[config.mk]
export PLATFORM = asap7
export DESIGN_NAME = instruction_fetch_unit_flat
export DESIGN_NICKNAME = d
export VERILOG_FILES = /design/src/rtl/instruction_fetch_unit_if.sv /design/src/rtl/instruction_fetch_unit.sv /design/src/flat_wrapper.sv
export SDC_FILE = /design/constraint.sdc
export NUM_CORES = 1
export LEC_CHECK = 0
export ABC_AREA = 1
export BUFFER_PORTS_ARGS = -buffer_cell BUFx2_ASAP7_75t_R
export CAP_MARGIN = 20
export CELL_PAD_IN_SITES_DETAIL_PLACEMENT = 0
export CELL_PAD_IN_SITES_GLOBAL_PLACEMENT = 1
export CORE_UTILIZATION = 40
export CORNER = WC
export DETAILED_ROUTE_END_ITERATION = 12
export PLACE_DENSITY_LB_ADDON = 0.1
export SYNTH_ARGS = -nofsm -noshare
export SYNTH_HDL_FRONTEND = slang
export SYNTH_SLANG_ARGS = --single-unit
[constraint.sdc]
# times in ps, capacitances in fF
create_clock -name clk -period 1350 [get_ports clk]
set_input_delay 270 -clock clk [delete_from_list [all_inputs] [get_ports clk]]
set_output_delay 270 -clock clk [all_outputs]
set_load 5 [all_outputs]
[src/rtl/instruction_fetch_unit_if.sv]
// Fetch-stage bus bundle.
// Groups the hazard/redirect inputs coming from decode, the instruction
// memory read port and the IF/ID pipeline register outputs.
//   master : the fetch unit (drives PC, IF/ID, opcode, fetch_count)
//   slave  : the surrounding pipeline / memory model
interface instruction_fetch_unit_if;
  // from hazard unit / decode stage
  logic        stall;
  logic        branch_eq;
  logic        branch_ne;
  logic        jump;
  logic        zero;
  logic [31:0] branch_imm;
  // instruction memory read port (combinational read)
  logic [31:0] imem_addr;
  logic [31:0] imem_data;
  // IF/ID pipeline register
  logic [31:0] if_id_instr;
  logic [31:0] if_id_pc_plus4;
  logic        if_id_valid;
  logic [5:0]  opcode;
  logic [31:0] fetch_count;

  modport master (
    input  stall, branch_eq, branch_ne, jump, zero, branch_imm, imem_data,
    output imem_addr, if_id_instr, if_id_pc_plus4, if_id_valid, opcode,
           fetch_count
  );

  modport slave (
    output stall, branch_eq, branch_ne, jump, zero, branch_imm, imem_data,
    input  imem_addr, if_id_instr, if_id_pc_plus4, if_id_valid, opcode,
           fetch_count
  );
endinterface

[src/rtl/instruction_fetch_unit.sv]
// Instruction fetch stage with a single IF/ID pipeline register.
// Fetches one word per cycle at the PC, redirects on taken BEQ/BNE or J
// resolved in decode (one-cycle bubble), and holds everything on stall.
// Ports:
//   clk    : rising-edge clock
//   reset  : asynchronous, active-low reset
//   bus    : instruction_fetch_unit_if.master (decode controls in,
//            imem port, IF/ID register, opcode, fetch_count out)
module instruction_fetch_unit #(
  parameter logic [31:0] RESET_PC = 32'h0040_0000,
  parameter logic [31:0] NOP_WORD = 32'h0000_0000
) (
  input  logic                          clk,
  input  logic                          reset,
  instruction_fetch_unit_if.master      bus
);

  logic [31:0] pcQ;
  logic [31:0] instrQ;
  logic [31:0] pc4Q;
  logic        validQ;
  logic [31:0] cntQ;

  logic        taken;
  logic        jumpTaken;
  logic        redirect;
  logic [31:0] pcPlus4;
  logic [31:0] branchTarget;
  logic [31:0] jumpTarget;
  logic [31:0] nextPc;

  // Redirect decisions only count for a real instruction in decode; a
  // bubble must never steer the PC even if stale control bits are high.
  assign taken     = validQ & ((bus.branch_eq & bus.zero) |
                               (bus.branch_ne & ~bus.zero));
  assign jumpTaken = validQ & bus.jump;
  assign redirect  = taken | jumpTaken;

  assign pcPlus4      = pcQ + 32'd4;
  assign branchTarget = pc4Q + {bus.branch_imm[29:0], 2'b00};
  assign jumpTarget   = {pc4Q[31:28], instrQ[25:0], 2'b00};

  // Jump has priority over a simultaneously taken branch.
  always_comb begin
    nextPc = pcPlus4;
    if (jumpTaken)  nextPc = jumpTarget;
    else if (taken) nextPc = branchTarget;
  end

  always_ff @(posedge clk or negedge reset) begin
    if (!reset) begin
      pcQ    <= RESET_PC;
      instrQ <= NOP_WORD;
      pc4Q   <= 32'd0;
      validQ <= 1'b0;
      cntQ   <= 32'd0;
    end else if (!bus.stall) begin
      // Word alignment is enforced on every PC load.
      pcQ <= {nextPc[31:2], 2'b00};
      if (redirect) begin
        // Squash the wrong-path word fetched this cycle.
        instrQ <= NOP_WORD;
        pc4Q   <= 32'd0;
        validQ <= 1'b0;
      end else begin
        instrQ <= bus.imem_data;
        pc4Q   <= pcPlus4;
        validQ <= 1'b1;
        cntQ   <= cntQ + 32'd1;
      end
    end
  end

  assign bus.imem_addr      = pcQ;
  assign bus.if_id_instr    = instrQ;
  assign bus.if_id_pc_plus4 = pc4Q;
  assign bus.if_id_valid    = validQ;
  assign bus.opcode         = instrQ[31:26];
  assign bus.fetch_count    = cntQ;

endmodule

[src/flat_wrapper.sv]
// flat-port wrapper written by rule: the top's interface ports become plain ports
module instruction_fetch_unit_flat 
#(
  parameter logic [31:0] RESET_PC = 32'h0040_0000,
  parameter logic [31:0] NOP_WORD = 32'h0000_0000
)
  (clk, reset, bus_stall, bus_branch_eq, bus_branch_ne, bus_jump, bus_zero, bus_branch_imm, bus_imem_data, bus_imem_addr, bus_if_id_instr, bus_if_id_pc_plus4, bus_if_id_valid, bus_opcode, bus_fetch_count);
  instruction_fetch_unit_if bus_i ();
  input  logic clk;
  input  logic reset;
  input wire logic [$bits(bus_i.stall)-1:0] bus_stall;
  input wire logic [$bits(bus_i.branch_eq)-1:0] bus_branch_eq;
  input wire logic [$bits(bus_i.branch_ne)-1:0] bus_branch_ne;
  input wire logic [$bits(bus_i.jump)-1:0] bus_jump;
  input wire logic [$bits(bus_i.zero)-1:0] bus_zero;
  input wire logic [$bits(bus_i.branch_imm)-1:0] bus_branch_imm;
  input wire logic [$bits(bus_i.imem_data)-1:0] bus_imem_data;
  output wire logic [$bits(bus_i.imem_addr)-1:0] bus_imem_addr;
  output wire logic [$bits(bus_i.if_id_instr)-1:0] bus_if_id_instr;
  output wire logic [$bits(bus_i.if_id_pc_plus4)-1:0] bus_if_id_pc_plus4;
  output wire logic [$bits(bus_i.if_id_valid)-1:0] bus_if_id_valid;
  output wire logic [$bits(bus_i.opcode)-1:0] bus_opcode;
  output wire logic [$bits(bus_i.fetch_count)-1:0] bus_fetch_count;
  assign bus_i.stall = bus_stall;
  assign bus_i.branch_eq = bus_branch_eq;
  assign bus_i.branch_ne = bus_branch_ne;
  assign bus_i.jump = bus_jump;
  assign bus_i.zero = bus_zero;
  assign bus_i.branch_imm = bus_branch_imm;
  assign bus_i.imem_data = bus_imem_data;
  assign bus_imem_addr = bus_i.imem_addr;
  assign bus_if_id_instr = bus_i.if_id_instr;
  assign bus_if_id_pc_plus4 = bus_i.if_id_pc_plus4;
  assign bus_if_id_valid = bus_i.if_id_valid;
  assign bus_opcode = bus_i.opcode;
  assign bus_fetch_count = bus_i.fetch_count;
  instruction_fetch_unit #(.RESET_PC(RESET_PC), .NOP_WORD(NOP_WORD)) u_core (.clk(clk), .reset(reset), .bus(bus_i));
endmodule
==> impl_metrics.xml, run 1 <==
<?xml version="1.0" encoding="UTF-8"?>
<metrics>
  <group name="layout">
    <metric name="finish.net_count" unit="">1499</metric>
    <metric name="layout.cells.most_common_list" unit="">INVx1 (212), BUFx2 (201), DFFASRHQNx1 (125), TIEHIx1 (125), NAND2x1 (97)</metric>
    <metric name="layout_commonest_cell" unit="">INVx1</metric>
    <metric name="layout.filler_cells" unit="">2042</metric>
    <metric name="drive_gt1_share" unit="%">30.76</metric>
    <metric name="synthToLayoutAreaGrowth" unit="%">18.95</metric>
    <metric name="num_antenna_cells" unit="">0</metric>
  </group>
  <group name="setup_path">
    <metric name="crit_type" unit="">in2reg</metric>
    <metric name="crit_arrival" unit="ps">842</metric>
    <metric name="cp_max_fo" unit="">45</metric>
    <metric name="startpoint_class" unit="">primary input</metric>
    <metric name="critPathRequiredTime" unit="ps">1432</metric>
    <metric name="worstSetupEndpointType" unit="">flop</metric>
  </group>
  <group name="sta">
    <metric name="setup_repair_after_global_routing_missed_its_margin" unit="">false</metric>
    <metric name="max_freq" unit="MHz">1316</metric>
    <metric name="period_needed" unit="ps">760.1</metric>
    <metric name="final_setup_violation_count" unit="">0</metric>
    <metric name="final.setup.tns" unit="ps">0</metric>
    <metric name="slew_violations" unit="">0</metric>
    <metric name="timing.slew.headroom" unit="%">15.33</metric>
    <metric name="max_slew.worst_pin.slew" unit="ps">270.9</metric>
    <metric name="worst_slack" unit="ps">589.9</metric>
    <metric name="fin_crit_sh" unit="%">56.30</metric>
    <metric name="clock-skew-final" unit="ps">7.718</metric>
    <metric name="final_hold_viol_count" unit="">0</metric>
  </group>
  <group name="power">
    <metric name="power.density" unit="nW/µm²">2683</metric>
    <metric name="p_leak" unit="µW">1.647</metric>
    <metric name="clock_power_share" unit="%">21.4</metric>
    <metric name="switching_power" unit="µW">201.0</metric>
    <metric name="p_int" unit="µW">248.7</metric>
    <metric name="power_frac_comb" unit="%">52.1</metric>
    <metric name="pwr-share-seq" unit="%">26.4</metric>
    <metric name="vdd_drop_max" unit="µV">759.5</metric>
    <metric name="p_sw_share" unit="%">44.53</metric>
  </group>
  <group name="logic_synthesis">
    <metric name="ys_ff_latch" unit="">125</metric>
    <metric name="synth_sequential_area_ratio" unit="%">33.51</metric>
    <metric name="netlist_instances" unit="">1122</metric>
    <metric name="netlist.top_cell.by_area" unit="">DFFASRHQNx1</metric>
    <metric name="syn_std_cell_area" unit="µm²">141.4</metric>
    <metric name="syn_avg_cell_area" unit="µm²">0.1260</metric>
    <metric name="netlist-cell-type-count" unit="">41</metric>
    <metric name="ys_dominant_reg_cell" unit="">DFFASRHQNx1</metric>
    <metric name="synthArstFlopShare" unit="%">100.0</metric>
    <metric name="yosys_warnings" unit="">1</metric>
    <metric name="ys_top_cells_by_area" unit="">DFFASRHQNx1 (34%), INVx1 (6.6%), XOR2x2 (6.5%)</metric>
    <metric name="synth_top_area_share" unit="%">33.51</metric>
  </group>
  <group name="global_routing">
    <metric name="globalRouteOverflowTotal" unit="">0</metric>
    <metric name="first_global_vias" unit="">9849</metric>
    <metric name="grt_first_pass_wirelength" unit="µm">5393</metric>
    <metric name="grt_start_max_net_pins" unit="">74</metric>
    <metric name="global_route.usage.total" unit="%">10.08</metric>
  </group>
  <group name="run_status">
    <metric name="result_of_the_run" unit="">completed</metric>
  </group>
  <group name="cts">
    <metric name="cts.sink_count" unit="">125</metric>
    <metric name="cts-root-to-sink-buffers" unit="">2</metric>
    <metric name="tritoncts" unit="">done</metric>
    <metric name="cts.clk_slew.worst_paths" unit="ps">21</metric>
    <metric name="cts_htree_levels" unit="">4</metric>
    <metric name="post_cts.resized_instances" unit="">0</metric>
    <metric name="ctsHoldBuffers" unit="">0</metric>
    <metric name="numCtsBuffers" unit="">17</metric>
    <metric name="postCtsSetupRepairBufs" unit="">0</metric>
    <metric name="clock_latency" unit="ps">124</metric>
    <metric name="clockRootBuffer" unit="">BUFx4</metric>
  </group>
  <group name="detailed_routing">
    <metric name="total_number_of_vias" unit="">10670</metric>
    <metric name="avgRoutedWirePerCell" unit="µm">2.278</metric>
    <metric name="drt_iter0_drc" unit="">211</metric>
    <metric name="wl_m3" unit="µm">1676</metric>
    <metric name="drt-pass1-iter-count" unit="">4</metric>
    <metric name="m4WireLength" unit="µm">307</metric>
    <metric name="antenna_left" unit="">0</metric>
    <metric name="drt-total-wl" unit="µm">3595</metric>
    <metric name="post_drt_via_cell_ratio" unit="">6.760</metric>
    <metric name="route.detailed.drc" unit="">0</metric>
    <metric name="wire_length_on_m2" unit="µm">1477</metric>
  </group>
  <group name="hold_path">
    <metric name="timing.hold.worst.class" unit="">reg2reg</metric>
  </group>
  <group name="place">
    <metric name="hpwl_after_dpl" unit="µm">2908</metric>
    <metric name="finalWeightedCongestion" unit="">0.5959</metric>
    <metric name="placement.setup.worst_slack" unit="ps">457.1</metric>
    <metric name="numPortBuffers" unit="">199</metric>
  </group>
  <group name="die">
    <metric name="die_height" unit="µm">20.80</metric>
    <metric name="initial_core_util" unit="%">40.51</metric>
    <metric name="die_width" unit="µm">20.80</metric>
    <metric name="row_count" unit="">69</metric>
    <metric name="die_area" unit="µm²">432.7</metric>
    <metric name="floorplan.core_area" unit="µm²">349.1</metric>
    <metric name="design.portCount" unit="">206</metric>
  </group>
  <group name="run">
    <metric name="drv.max_cap_violation_count" unit="">0</metric>
  </group>
</metrics>
## metal layers
layer	global-route usage, %	share of wire (%)	up-vias
M5	2.831	3.7	0
M1	-	-	4058
M3	19.14	47	566
M7	0	0	-
M2	24.17	41	5896
M4	3.239	8.5	147
M6	0	0	0
## logic make-up (layout without fill, tap and decap cells)
logic type               Yosys count  after routing  share of synthesized area, %
flip-flops                       125            125                         33.51
XOR/XNOR                          79             79                         8.980
buffers and inverters            272            463                         9.537
adder cells (fa/ha/maj)           12             12                         1.165
other                              2            129                       0.06186
AO/OA/AOI/OAI                    300            300                         24.57
AND/OR/NAND/NOR                  332            332                         22.18
## power groups by stage
stage	Combinational, µW	Sequential, µW	Clock (µW)
6_report	235	119	96.8
5_1_grt	247	121	101
4_1_cts	237	119	98.3
3_5_place_dp	236	121	0
3_3_place_gp	236	120	0
2_1_floorplan	189	117	0
## state kept, by name (all words and copies together), names as in the netlist
name	count
u_core.bus.if_id_valid	1
u_core.bus.fetch_count	32
u_core.bus.if_id_instr	32
u_core.bus.imem_addr	30
u_core.bus.if_id_pc_plus4	30
## Yosys cell counts (13+ instances only)
master,number
INVx1,213
DFFASRHQNx1,125
NAND2x1,97
NOR2x1,89
AOI21x1,78
OAI21x1,72
AND2x2,61
XOR2x2,57
AO21x1,55
AO22x1,47
BUFx2,44
AND3x1,25
XNOR2x2,20
OA21x2,18
INVx2,13
OR3x1,13
## area by class of cell
cell class	instances	area (µm²)	share of cell area [%]
multi-input cells	723	80.45	47.83
flip-flops and latches	125	47.39	28.17
repair buffers	204	15.03	8.937
inverters	227	10.18	6.050
tie cells	129	5.642	3.354
clock buffers	26	4.986	2.964
well taps	138	4.024	2.392
clock inverters	6	0.5103	0.3034
## path summary, 6_finish.rpt
| kind | start | endpoint | slack [ps] | cells past startpoint |
|---|---|---|---|---|
| max | bus_jump | u_core.bus.imem_addr[3] | 590 | 8 |
| min | u_core.bus.fetch_count[27] | u_core.bus.fetch_count[27] | 88 | 1 |
| max reg2reg | u_core.bus.if_id_valid | u_core.bus.imem_addr[3] | 669 | 6 |
| min reg2reg | u_core.bus.fetch_count[27] | u_core.bus.fetch_count[27] | 88 | 1 |
| max in group asynchronous | reset | u_core.bus.imem_addr[22] | 917 | 2 |
| min in group asynchronous | reset | u_core.bus.if_id_pc_plus4[3] | 170 | 1 |
## critical path: stages
cell and delay (ps):
BUFx2 29, INVx1 17, NOR2x1 18, INVx1 104, NAND2x2 68, NOR2x2 84
BUFx2 142, AO221x1 94
## per-stage QoR
stage	total power [µW]	util [%]	instance area, µm²	cells	hold WS (ps)
after floorplan	306.3	-	147.0	1249	84.08
after global placement	356.1	46.61	162.7	1546	87.89
after detailed placement	356.5	46.61	162.7	1546	87.79
after CTS	454.3	48.19	168.2	1578	88.94
after global routing	469.0	48.19	168.2	1578	90.44
final	451.3	48.19	168.2	1578	88.00
No activity file was read; power rests on OpenSTA's default activity.
==> run 2, diff against run 1 <==
clock period = 660 ps   (was 1350 ps; I/O delays follow)
==> impl_metrics.xml, run 2 (same netlist as run 1, synthesis figures left out) <==
<?xml version="1.0" encoding="UTF-8"?>
<metrics>
  <group name="cts">
    <metric name="cts.clk_slew.worst_paths" unit="ps">22</metric>
    <metric name="numCtsBuffers" unit="">17</metric>
    <metric name="clock_latency" unit="ps">126</metric>
    <metric name="post_cts.resized_instances" unit="">0</metric>
    <metric name="cts-root-to-sink-buffers" unit="">2</metric>
    <metric name="cts_htree_levels" unit="">4</metric>
    <metric name="tritoncts" unit="">done</metric>
    <metric name="cts.sink_count" unit="">125</metric>
    <metric name="clockRootBuffer" unit="">BUFx4</metric>
    <metric name="postCtsSetupRepairBufs" unit="">0</metric>
    <metric name="ctsHoldBuffers" unit="">0</metric>
  </group>
  <group name="detailed_routing">
    <metric name="drt_iter0_drc" unit="">215</metric>
    <metric name="antenna_left" unit="">0</metric>
    <metric name="drt-pass1-iter-count" unit="">4</metric>
    <metric name="route.detailed.drc" unit="">0</metric>
    <metric name="total_number_of_vias" unit="">10780</metric>
    <metric name="drt-total-wl" unit="µm">3609</metric>
    <metric name="post_drt_via_cell_ratio" unit="">6.801</metric>
    <metric name="wire_length_on_m2" unit="µm">1524</metric>
    <metric name="wl_m3" unit="µm">1684</metric>
    <metric name="m4WireLength" unit="µm">277</metric>
    <metric name="avgRoutedWirePerCell" unit="µm">2.277</metric>
  </group>
  <group name="setup_path">
    <metric name="crit_arrival" unit="ps">620</metric>
    <metric name="startpoint_class" unit="">flop</metric>
    <metric name="crit_type" unit="">reg2reg</metric>
    <metric name="reg2reg_slack" unit="ps">129</metric>
    <metric name="worst_r2r_endpoint" unit="">u_core.bus.imem_addr[31]</metric>
    <metric name="worst-r2r-cell-count" unit="">9</metric>
    <metric name="critPathRequiredTime" unit="ps">749</metric>
    <metric name="crit-reg2reg-launch" unit="">u_core.bus.imem_addr[2]</metric>
    <metric name="cp_max_fo" unit="">6</metric>
    <metric name="worstSetupEndpointType" unit="">flop</metric>
  </group>
  <group name="sta">
    <metric name="setup_repair_after_global_routing_missed_its_margin" unit="">false</metric>
    <metric name="worst_slack" unit="ps">128.8</metric>
    <metric name="timing.slew.headroom" unit="%">26.17</metric>
    <metric name="final.setup.tns" unit="ps">0</metric>
    <metric name="max_slew.worst_pin.slew" unit="ps">236.3</metric>
    <metric name="slew_violations" unit="">0</metric>
    <metric name="clock-skew-final" unit="ps">9.303</metric>
    <metric name="fin_crit_sh" unit="%">80.48</metric>
    <metric name="max_freq" unit="MHz">1883</metric>
    <metric name="period_needed" unit="ps">531.2</metric>
    <metric name="final_hold_viol_count" unit="">0</metric>
    <metric name="final_setup_violation_count" unit="">0</metric>
  </group>
  <group name="layout">
    <metric name="layout.cells.most_common_list" unit="">INVx1 (212), BUFx2 (208), DFFASRHQNx1 (125), TIEHIx1 (125), NAND2x1 (97)</metric>
    <metric name="num_antenna_cells" unit="">0</metric>
    <metric name="drive_gt1_share" unit="%">31.10</metric>
    <metric name="synthToLayoutAreaGrowth" unit="%">19.27</metric>
    <metric name="layout.filler_cells" unit="">2007</metric>
    <metric name="final_cells" unit="">1585</metric>
    <metric name="layout_commonest_cell" unit="">INVx1</metric>
    <metric name="finish.net_count" unit="">1507</metric>
  </group>
  <group name="die">
    <metric name="design.portCount" unit="">206</metric>
    <metric name="row_count" unit="">69</metric>
    <metric name="floorplan.core_area" unit="µm²">349.1</metric>
    <metric name="die_area" unit="µm²">432.7</metric>
    <metric name="die_height" unit="µm">20.80</metric>
    <metric name="initial_core_util" unit="%">40.51</metric>
    <metric name="die_width" unit="µm">20.80</metric>
  </group>
  <group name="place">
    <metric name="finalWeightedCongestion" unit="">0.5980</metric>
    <metric name="numPortBuffers" unit="">199</metric>
    <metric name="place.detailed.instances" unit="">1554</metric>
    <metric name="hpwl_after_dpl" unit="µm">2951</metric>
    <metric name="placement.setup.worst_slack" unit="ps">71.19</metric>
  </group>
  <group name="power">
    <metric name="clock_power_share" unit="%">21.3</metric>
    <metric name="pwr-share-seq" unit="%">26.5</metric>
    <metric name="vdd_drop_max" unit="µV">1799</metric>
    <metric name="p_int" unit="µW">505.7</metric>
    <metric name="p_sw_share" unit="%">44.86</metric>
    <metric name="power.density" unit="nW/µm²">5455</metric>
    <metric name="power_frac_comb" unit="%">52.2</metric>
    <metric name="switching_power" unit="µW">412.7</metric>
    <metric name="p_leak" unit="µW">1.654</metric>
  </group>
  <group name="global_routing">
    <metric name="grt_first_pass_wirelength" unit="µm">5460</metric>
    <metric name="global_route.usage.total" unit="%">10.16</metric>
    <metric name="first_global_vias" unit="">9912</metric>
    <metric name="globalRouteOverflowTotal" unit="">0</metric>
    <metric name="grt_start_max_net_pins" unit="">59</metric>
  </group>
  <group name="run">
    <metric name="drv.max_cap_violation_count" unit="">0</metric>
  </group>
  <group name="run_status">
    <metric name="result_of_the_run" unit="">completed</metric>
  </group>
  <group name="hold_path">
    <metric name="timing.hold.worst.class" unit="">in2async</metric>
  </group>
</metrics>
==> run 2: power groups by stage <==
| stage | Combinational (µW) | Clock [µW] | Sequential [µW] |
|---|---|---|---|
| global route | 504 | 204 | 247 |
| CTS | 484 | 198 | 244 |
| global placement | 482 | 0 | 246 |
| detailed placement | 482 | 0 | 246 |
| floorplan | 386 | 0 | 239 |
| finish | 481 | 196 | 244 |
==> run 2: worst max-delay path, stage by stage (launching register included) <==
cell         delay, ps
DFFASRHQNx1        123
NOR2x2              45
AND3x1              45
NAND2x1             38
NOR2x2              32
NAND2x1             57
NOR2x1              42
XOR2x2              58
AOI221x1            25
AOI21x1             26
==> run 2: layout make-up <==
class                   instances  area, µm²  share of cell area, %
flip-flops and latches        125      47.39                  28.09
well taps                     138      4.024                  2.386
clock inverters                 6     0.5395                 0.3198
inverters                     227      10.18                  6.034
tie cells                     129      5.642                  3.345
clock buffers                  25      4.811                  2.853
multi-input cells             723      80.45                  47.70
repair buffers                212      15.63                  9.267
==> run 2: worst max path at each step <==
stage / slack (ps) / endpoint / depth (start not counted) / from
2_1_floorplan: 125 / u_core.bus.imem_addr[14] / 12 / bus_branch_imm[0]
3_5_place_dp: 71 / u_core.bus.imem_addr[28] / 15 / bus_branch_imm[0]
6_report: 129 / u_core.bus.imem_addr[31] / 9 / u_core.bus.imem_addr[2]
3_3_place_gp: 72 / u_core.bus.imem_addr[28] / 15 / bus_branch_imm[0]
4_1_cts: 129 / u_core.bus.imem_addr[31] / 9 / u_core.bus.imem_addr[2]
5_1_grt: 108 / u_core.bus.imem_addr[31] / 9 / u_core.bus.imem_addr[2]
==> run 2: routing by layer <==
layer | up-vias | GRT usage, % | share of wire (%)
M7 | - | 0 | 0
M6 | 0 | 0 | 0
M5 | 0 | 2.605 | 3.4
M4 | 136 | 3.121 | 7.7
M3 | 521 | 19.35 | 47
M2 | 6049 | 24.68 | 42
M1 | 4073 | - | -
==> run 2: per-stage QoR <==
| stage | instance area [µm²] | util (%) | hold slack (ps) | power [µW] |
|---|---|---|---|---|
| floorplan | 147.0 | - | 84.08 | 625.1 |
| global placement | 163.3 | 46.78 | 88.11 | 727.8 |
| detailed placement | 163.3 | 46.78 | 87.82 | 728.3 |
| CTS | 168.7 | 48.31 | 31.63 | 925.2 |
| global route | 168.7 | 48.31 | 24.14 | 955.5 |
| finish | 168.7 | 48.31 | 28.85 | 920.1 |
==> run 3, diff against run 2 <==
clock period = 480 ps   (was 660 ps; I/O delays follow)
==> impl_metrics.xml, run 3 (same netlist as run 1, synthesis figures left out) <==
<?xml version="1.0" encoding="UTF-8"?>
<metrics>
  <group name="detailed_routing">
    <metric name="drt_iter0_drc" unit="">190</metric>
    <metric name="drt-total-wl" unit="µm">3821</metric>
    <metric name="total_number_of_vias" unit="">11550</metric>
    <metric name="drt-pass1-iter-count" unit="">4</metric>
    <metric name="avgRoutedWirePerCell" unit="µm">2.178</metric>
    <metric name="route.detailed.drc" unit="">0</metric>
    <metric name="post_drt_via_cell_ratio" unit="">6.582</metric>
    <metric name="antenna_left" unit="">0</metric>
    <metric name="wl_m3" unit="µm">1825</metric>
    <metric name="wire_length_on_m2" unit="µm">1560</metric>
    <metric name="m4WireLength" unit="µm">317</metric>
  </group>
  <group name="cts">
    <metric name="cts-root-to-sink-buffers" unit="">2</metric>
    <metric name="clockRootBuffer" unit="">BUFx4</metric>
    <metric name="cts.sink_count" unit="">125</metric>
    <metric name="numCtsBuffers" unit="">17</metric>
    <metric name="cts_htree_levels" unit="">4</metric>
    <metric name="tritoncts" unit="">done</metric>
    <metric name="clock_latency" unit="ps">127</metric>
    <metric name="cts.clk_slew.worst_paths" unit="ps">23</metric>
  </group>
  <group name="setup_path">
    <metric name="startpoint_class" unit="">flop</metric>
    <metric name="cp-startpoint" unit="">u_core.bus.if_id_pc_plus4[2]</metric>
    <metric name="critPathRequiredTime" unit="ps">573</metric>
    <metric name="crit-reg2reg-launch" unit="">u_core.bus.if_id_pc_plus4[2]</metric>
    <metric name="cp_top_family" unit="">buffers and inverters</metric>
    <metric name="crit_type" unit="">reg2reg</metric>
    <metric name="crit_cells" unit="">11</metric>
    <metric name="highest_delay_cell_along_the_critical_path" unit="">DFFASRHQNx1</metric>
    <metric name="crit_arrival" unit="ps">587</metric>
    <metric name="worstSetupEndpointType" unit="">flop</metric>
    <metric name="critPathBufInv" unit="">4</metric>
    <metric name="cp_max_fo" unit="">2</metric>
    <metric name="worst-r2r-cell-count" unit="">11</metric>
    <metric name="worstPathCellList" unit="">NOR2x1 -&gt; FAx1 -&gt; BUFx3 -&gt; AOI21x1 -&gt; OAI21x1 -&gt; BUFx2 -&gt; BUFx2 -&gt; BUFx2 -&gt; XOR2x2 -&gt; AO21x1 -&gt; AO22x1</metric>
    <metric name="worst_path_most_repeated_cell" unit="">BUFx2</metric>
    <metric name="worst_path_largest_cell_delay" unit="ps">98</metric>
  </group>
  <group name="power">
    <metric name="vdd_drop_max" unit="µV">3075</metric>
    <metric name="p_leak" unit="µW">1.880</metric>
    <metric name="power.density" unit="nW/µm²">7294</metric>
  </group>
  <group name="hold_path">
    <metric name="timing.hold.worst.start" unit="">bus_imem_data[1]</metric>
    <metric name="timing.hold.worst.class" unit="">in2reg</metric>
    <metric name="hold_depth" unit="">3</metric>
  </group>
  <group name="place">
    <metric name="hpwl_after_dpl" unit="µm">3093</metric>
    <metric name="placement.cell_area" unit="µm²">173.0</metric>
    <metric name="finalWeightedCongestion" unit="">0.5872</metric>
    <metric name="numPortBuffers" unit="">199</metric>
    <metric name="placement.setup.worst_slack" unit="ps">-41.92</metric>
  </group>
  <group name="die">
    <metric name="initial_core_util" unit="%">40.51</metric>
    <metric name="die_width" unit="µm">20.80</metric>
    <metric name="floorplan.core_area" unit="µm²">349.1</metric>
    <metric name="design.portCount" unit="">206</metric>
    <metric name="die_height" unit="µm">20.80</metric>
    <metric name="die_area" unit="µm²">432.7</metric>
    <metric name="row_count" unit="">69</metric>
  </group>
  <group name="sta">
    <metric name="fin_crit_sh" unit="%">103.0</metric>
    <metric name="max_freq" unit="MHz">2023</metric>
    <metric name="final_setup_violation_count" unit="">6</metric>
    <metric name="worst_slack" unit="ps">-14.35</metric>
    <metric name="clock-skew-final" unit="ps">7.406</metric>
    <metric name="timing.slew.headroom" unit="%">26.79</metric>
    <metric name="final_hold_viol_count" unit="">0</metric>
    <metric name="slew_violations" unit="">0</metric>
    <metric name="setup_repair_after_global_routing_missed_its_margin" unit="">true</metric>
    <metric name="max_slew.worst_pin.slew" unit="ps">234.3</metric>
    <metric name="period_needed" unit="ps">494.3</metric>
  </group>
  <group name="run_status">
    <metric name="result_of_the_run" unit="">finished, violations left</metric>
    <metric name="violations" unit="">setup timing</metric>
  </group>
  <group name="layout">
    <metric name="finish.instance_area" unit="µm²">182.3</metric>
    <metric name="num_antenna_cells" unit="">0</metric>
    <metric name="synthToLayoutAreaGrowth" unit="%">28.89</metric>
    <metric name="layout_commonest_cell" unit="">BUFx2</metric>
    <metric name="drive_gt1_share" unit="%">39.29</metric>
    <metric name="finish.net_count" unit="">1676</metric>
    <metric name="layout.cells.most_common_list" unit="">BUFx2 (350), INVx1 (205), DFFASRHQNx1 (125), TIEHIx1 (125), NAND2x1 (91)</metric>
  </group>
  <group name="run">
    <metric name="drv.max_cap_violation_count" unit="">0</metric>
  </group>
  <group name="global_routing">
    <metric name="grt_start_max_net_pins" unit="">54</metric>
    <metric name="globalRouteOverflowTotal" unit="">0</metric>
    <metric name="global_route.usage.total" unit="%">10.73</metric>
    <metric name="grt_first_pass_wirelength" unit="µm">5736</metric>
    <metric name="first_global_vias" unit="">10620</metric>
  </group>
</metrics>
run 3: cell types whose count changed in the layout (fill, tap and decap cells not counted), moves of 3 or more:
cell / before / now
BUFx10: 21 / 18
BUFx2: 208 / 350
BUFx3: 1 / 20
BUFx6f: 0 / 6
INVx1: 212 / 205
INVx2: 14 / 20
INVx3: 2 / 5
NAND2x1: 97 / 91
NAND2x2: 6 / 12
run 3: repair_timing:
action / in CTS / in global routing
setup buffers: 4 / 8
hold buffers: 33 / 1
pin swaps: 16 / 23
resized for setup: 6 / 13
endpoints found under the setup margin: 8 / 24
endpoints found under the hold margin: 44 / 1
run 3: stage by stage:
step	hold slack (ps)	power, µW	setup TNS (ps)	util, %	cells
floorplan	53.16	860.2	-56.06	-	1249
detailed placement	87.90	1061	-535.1	49.55	1677
CTS	14.63	1327	-29.73	51.86	1745
finish	23.12	1330	-34.29	52.21	1754
global route	13.12	1379	-217.6	52.21	1754
global placement	87.66	1060	-489.4	49.55	1677
run 3: power breakdown:
part,internal [µW],switching (µW)
clock,144,111
sequential,275,49.2
combinational,310,438
total,729,599
run 3: path summary, 6_finish.rpt:
path,endpoint,slack [ps]
setup / recovery,u_core.bus.imem_addr[6],-14
hold / removal,u_core.bus.if_id_instr[1],23
setup reg to reg,u_core.bus.imem_addr[6],-14
hold reg to reg,u_core.bus.fetch_count[27],89
max in group asynchronous,u_core.bus.imem_addr[7],262
min in group asynchronous,u_core.bus.if_id_pc_plus4[7],24
run 3: tightest hold or removal path, cell delays in order:
cell and delay [ps]:
BUFx2 23, BUFx2 26, AO22x1 28
run 3: area by class of cell:
| class | instances | area (µm²) |
|---|---|---|
| clock buffer | 20 | 3.951 |
| tie | 129 | 5.642 |
| clock inverter | 11 | 1.210 |
| timing repair buffer | 381 | 28.71 |
| tap | 138 | 4.024 |
| inverter | 227 | 10.29 |
| fill | 2086 | 166.8 |
| multi-input combinational | 723 | 81.05 |
| sequential | 125 | 47.39 |
run 3: layer usage:
layer	vias up	GRT usage [%]	share of wire, %
M1	4410	-	-
M2	6378	25.66	41
M3	627	21.10	48
M4	130	2.815	8.3
M5	0	2.821	3.1
M6	0	0	0
M7	-	0	0
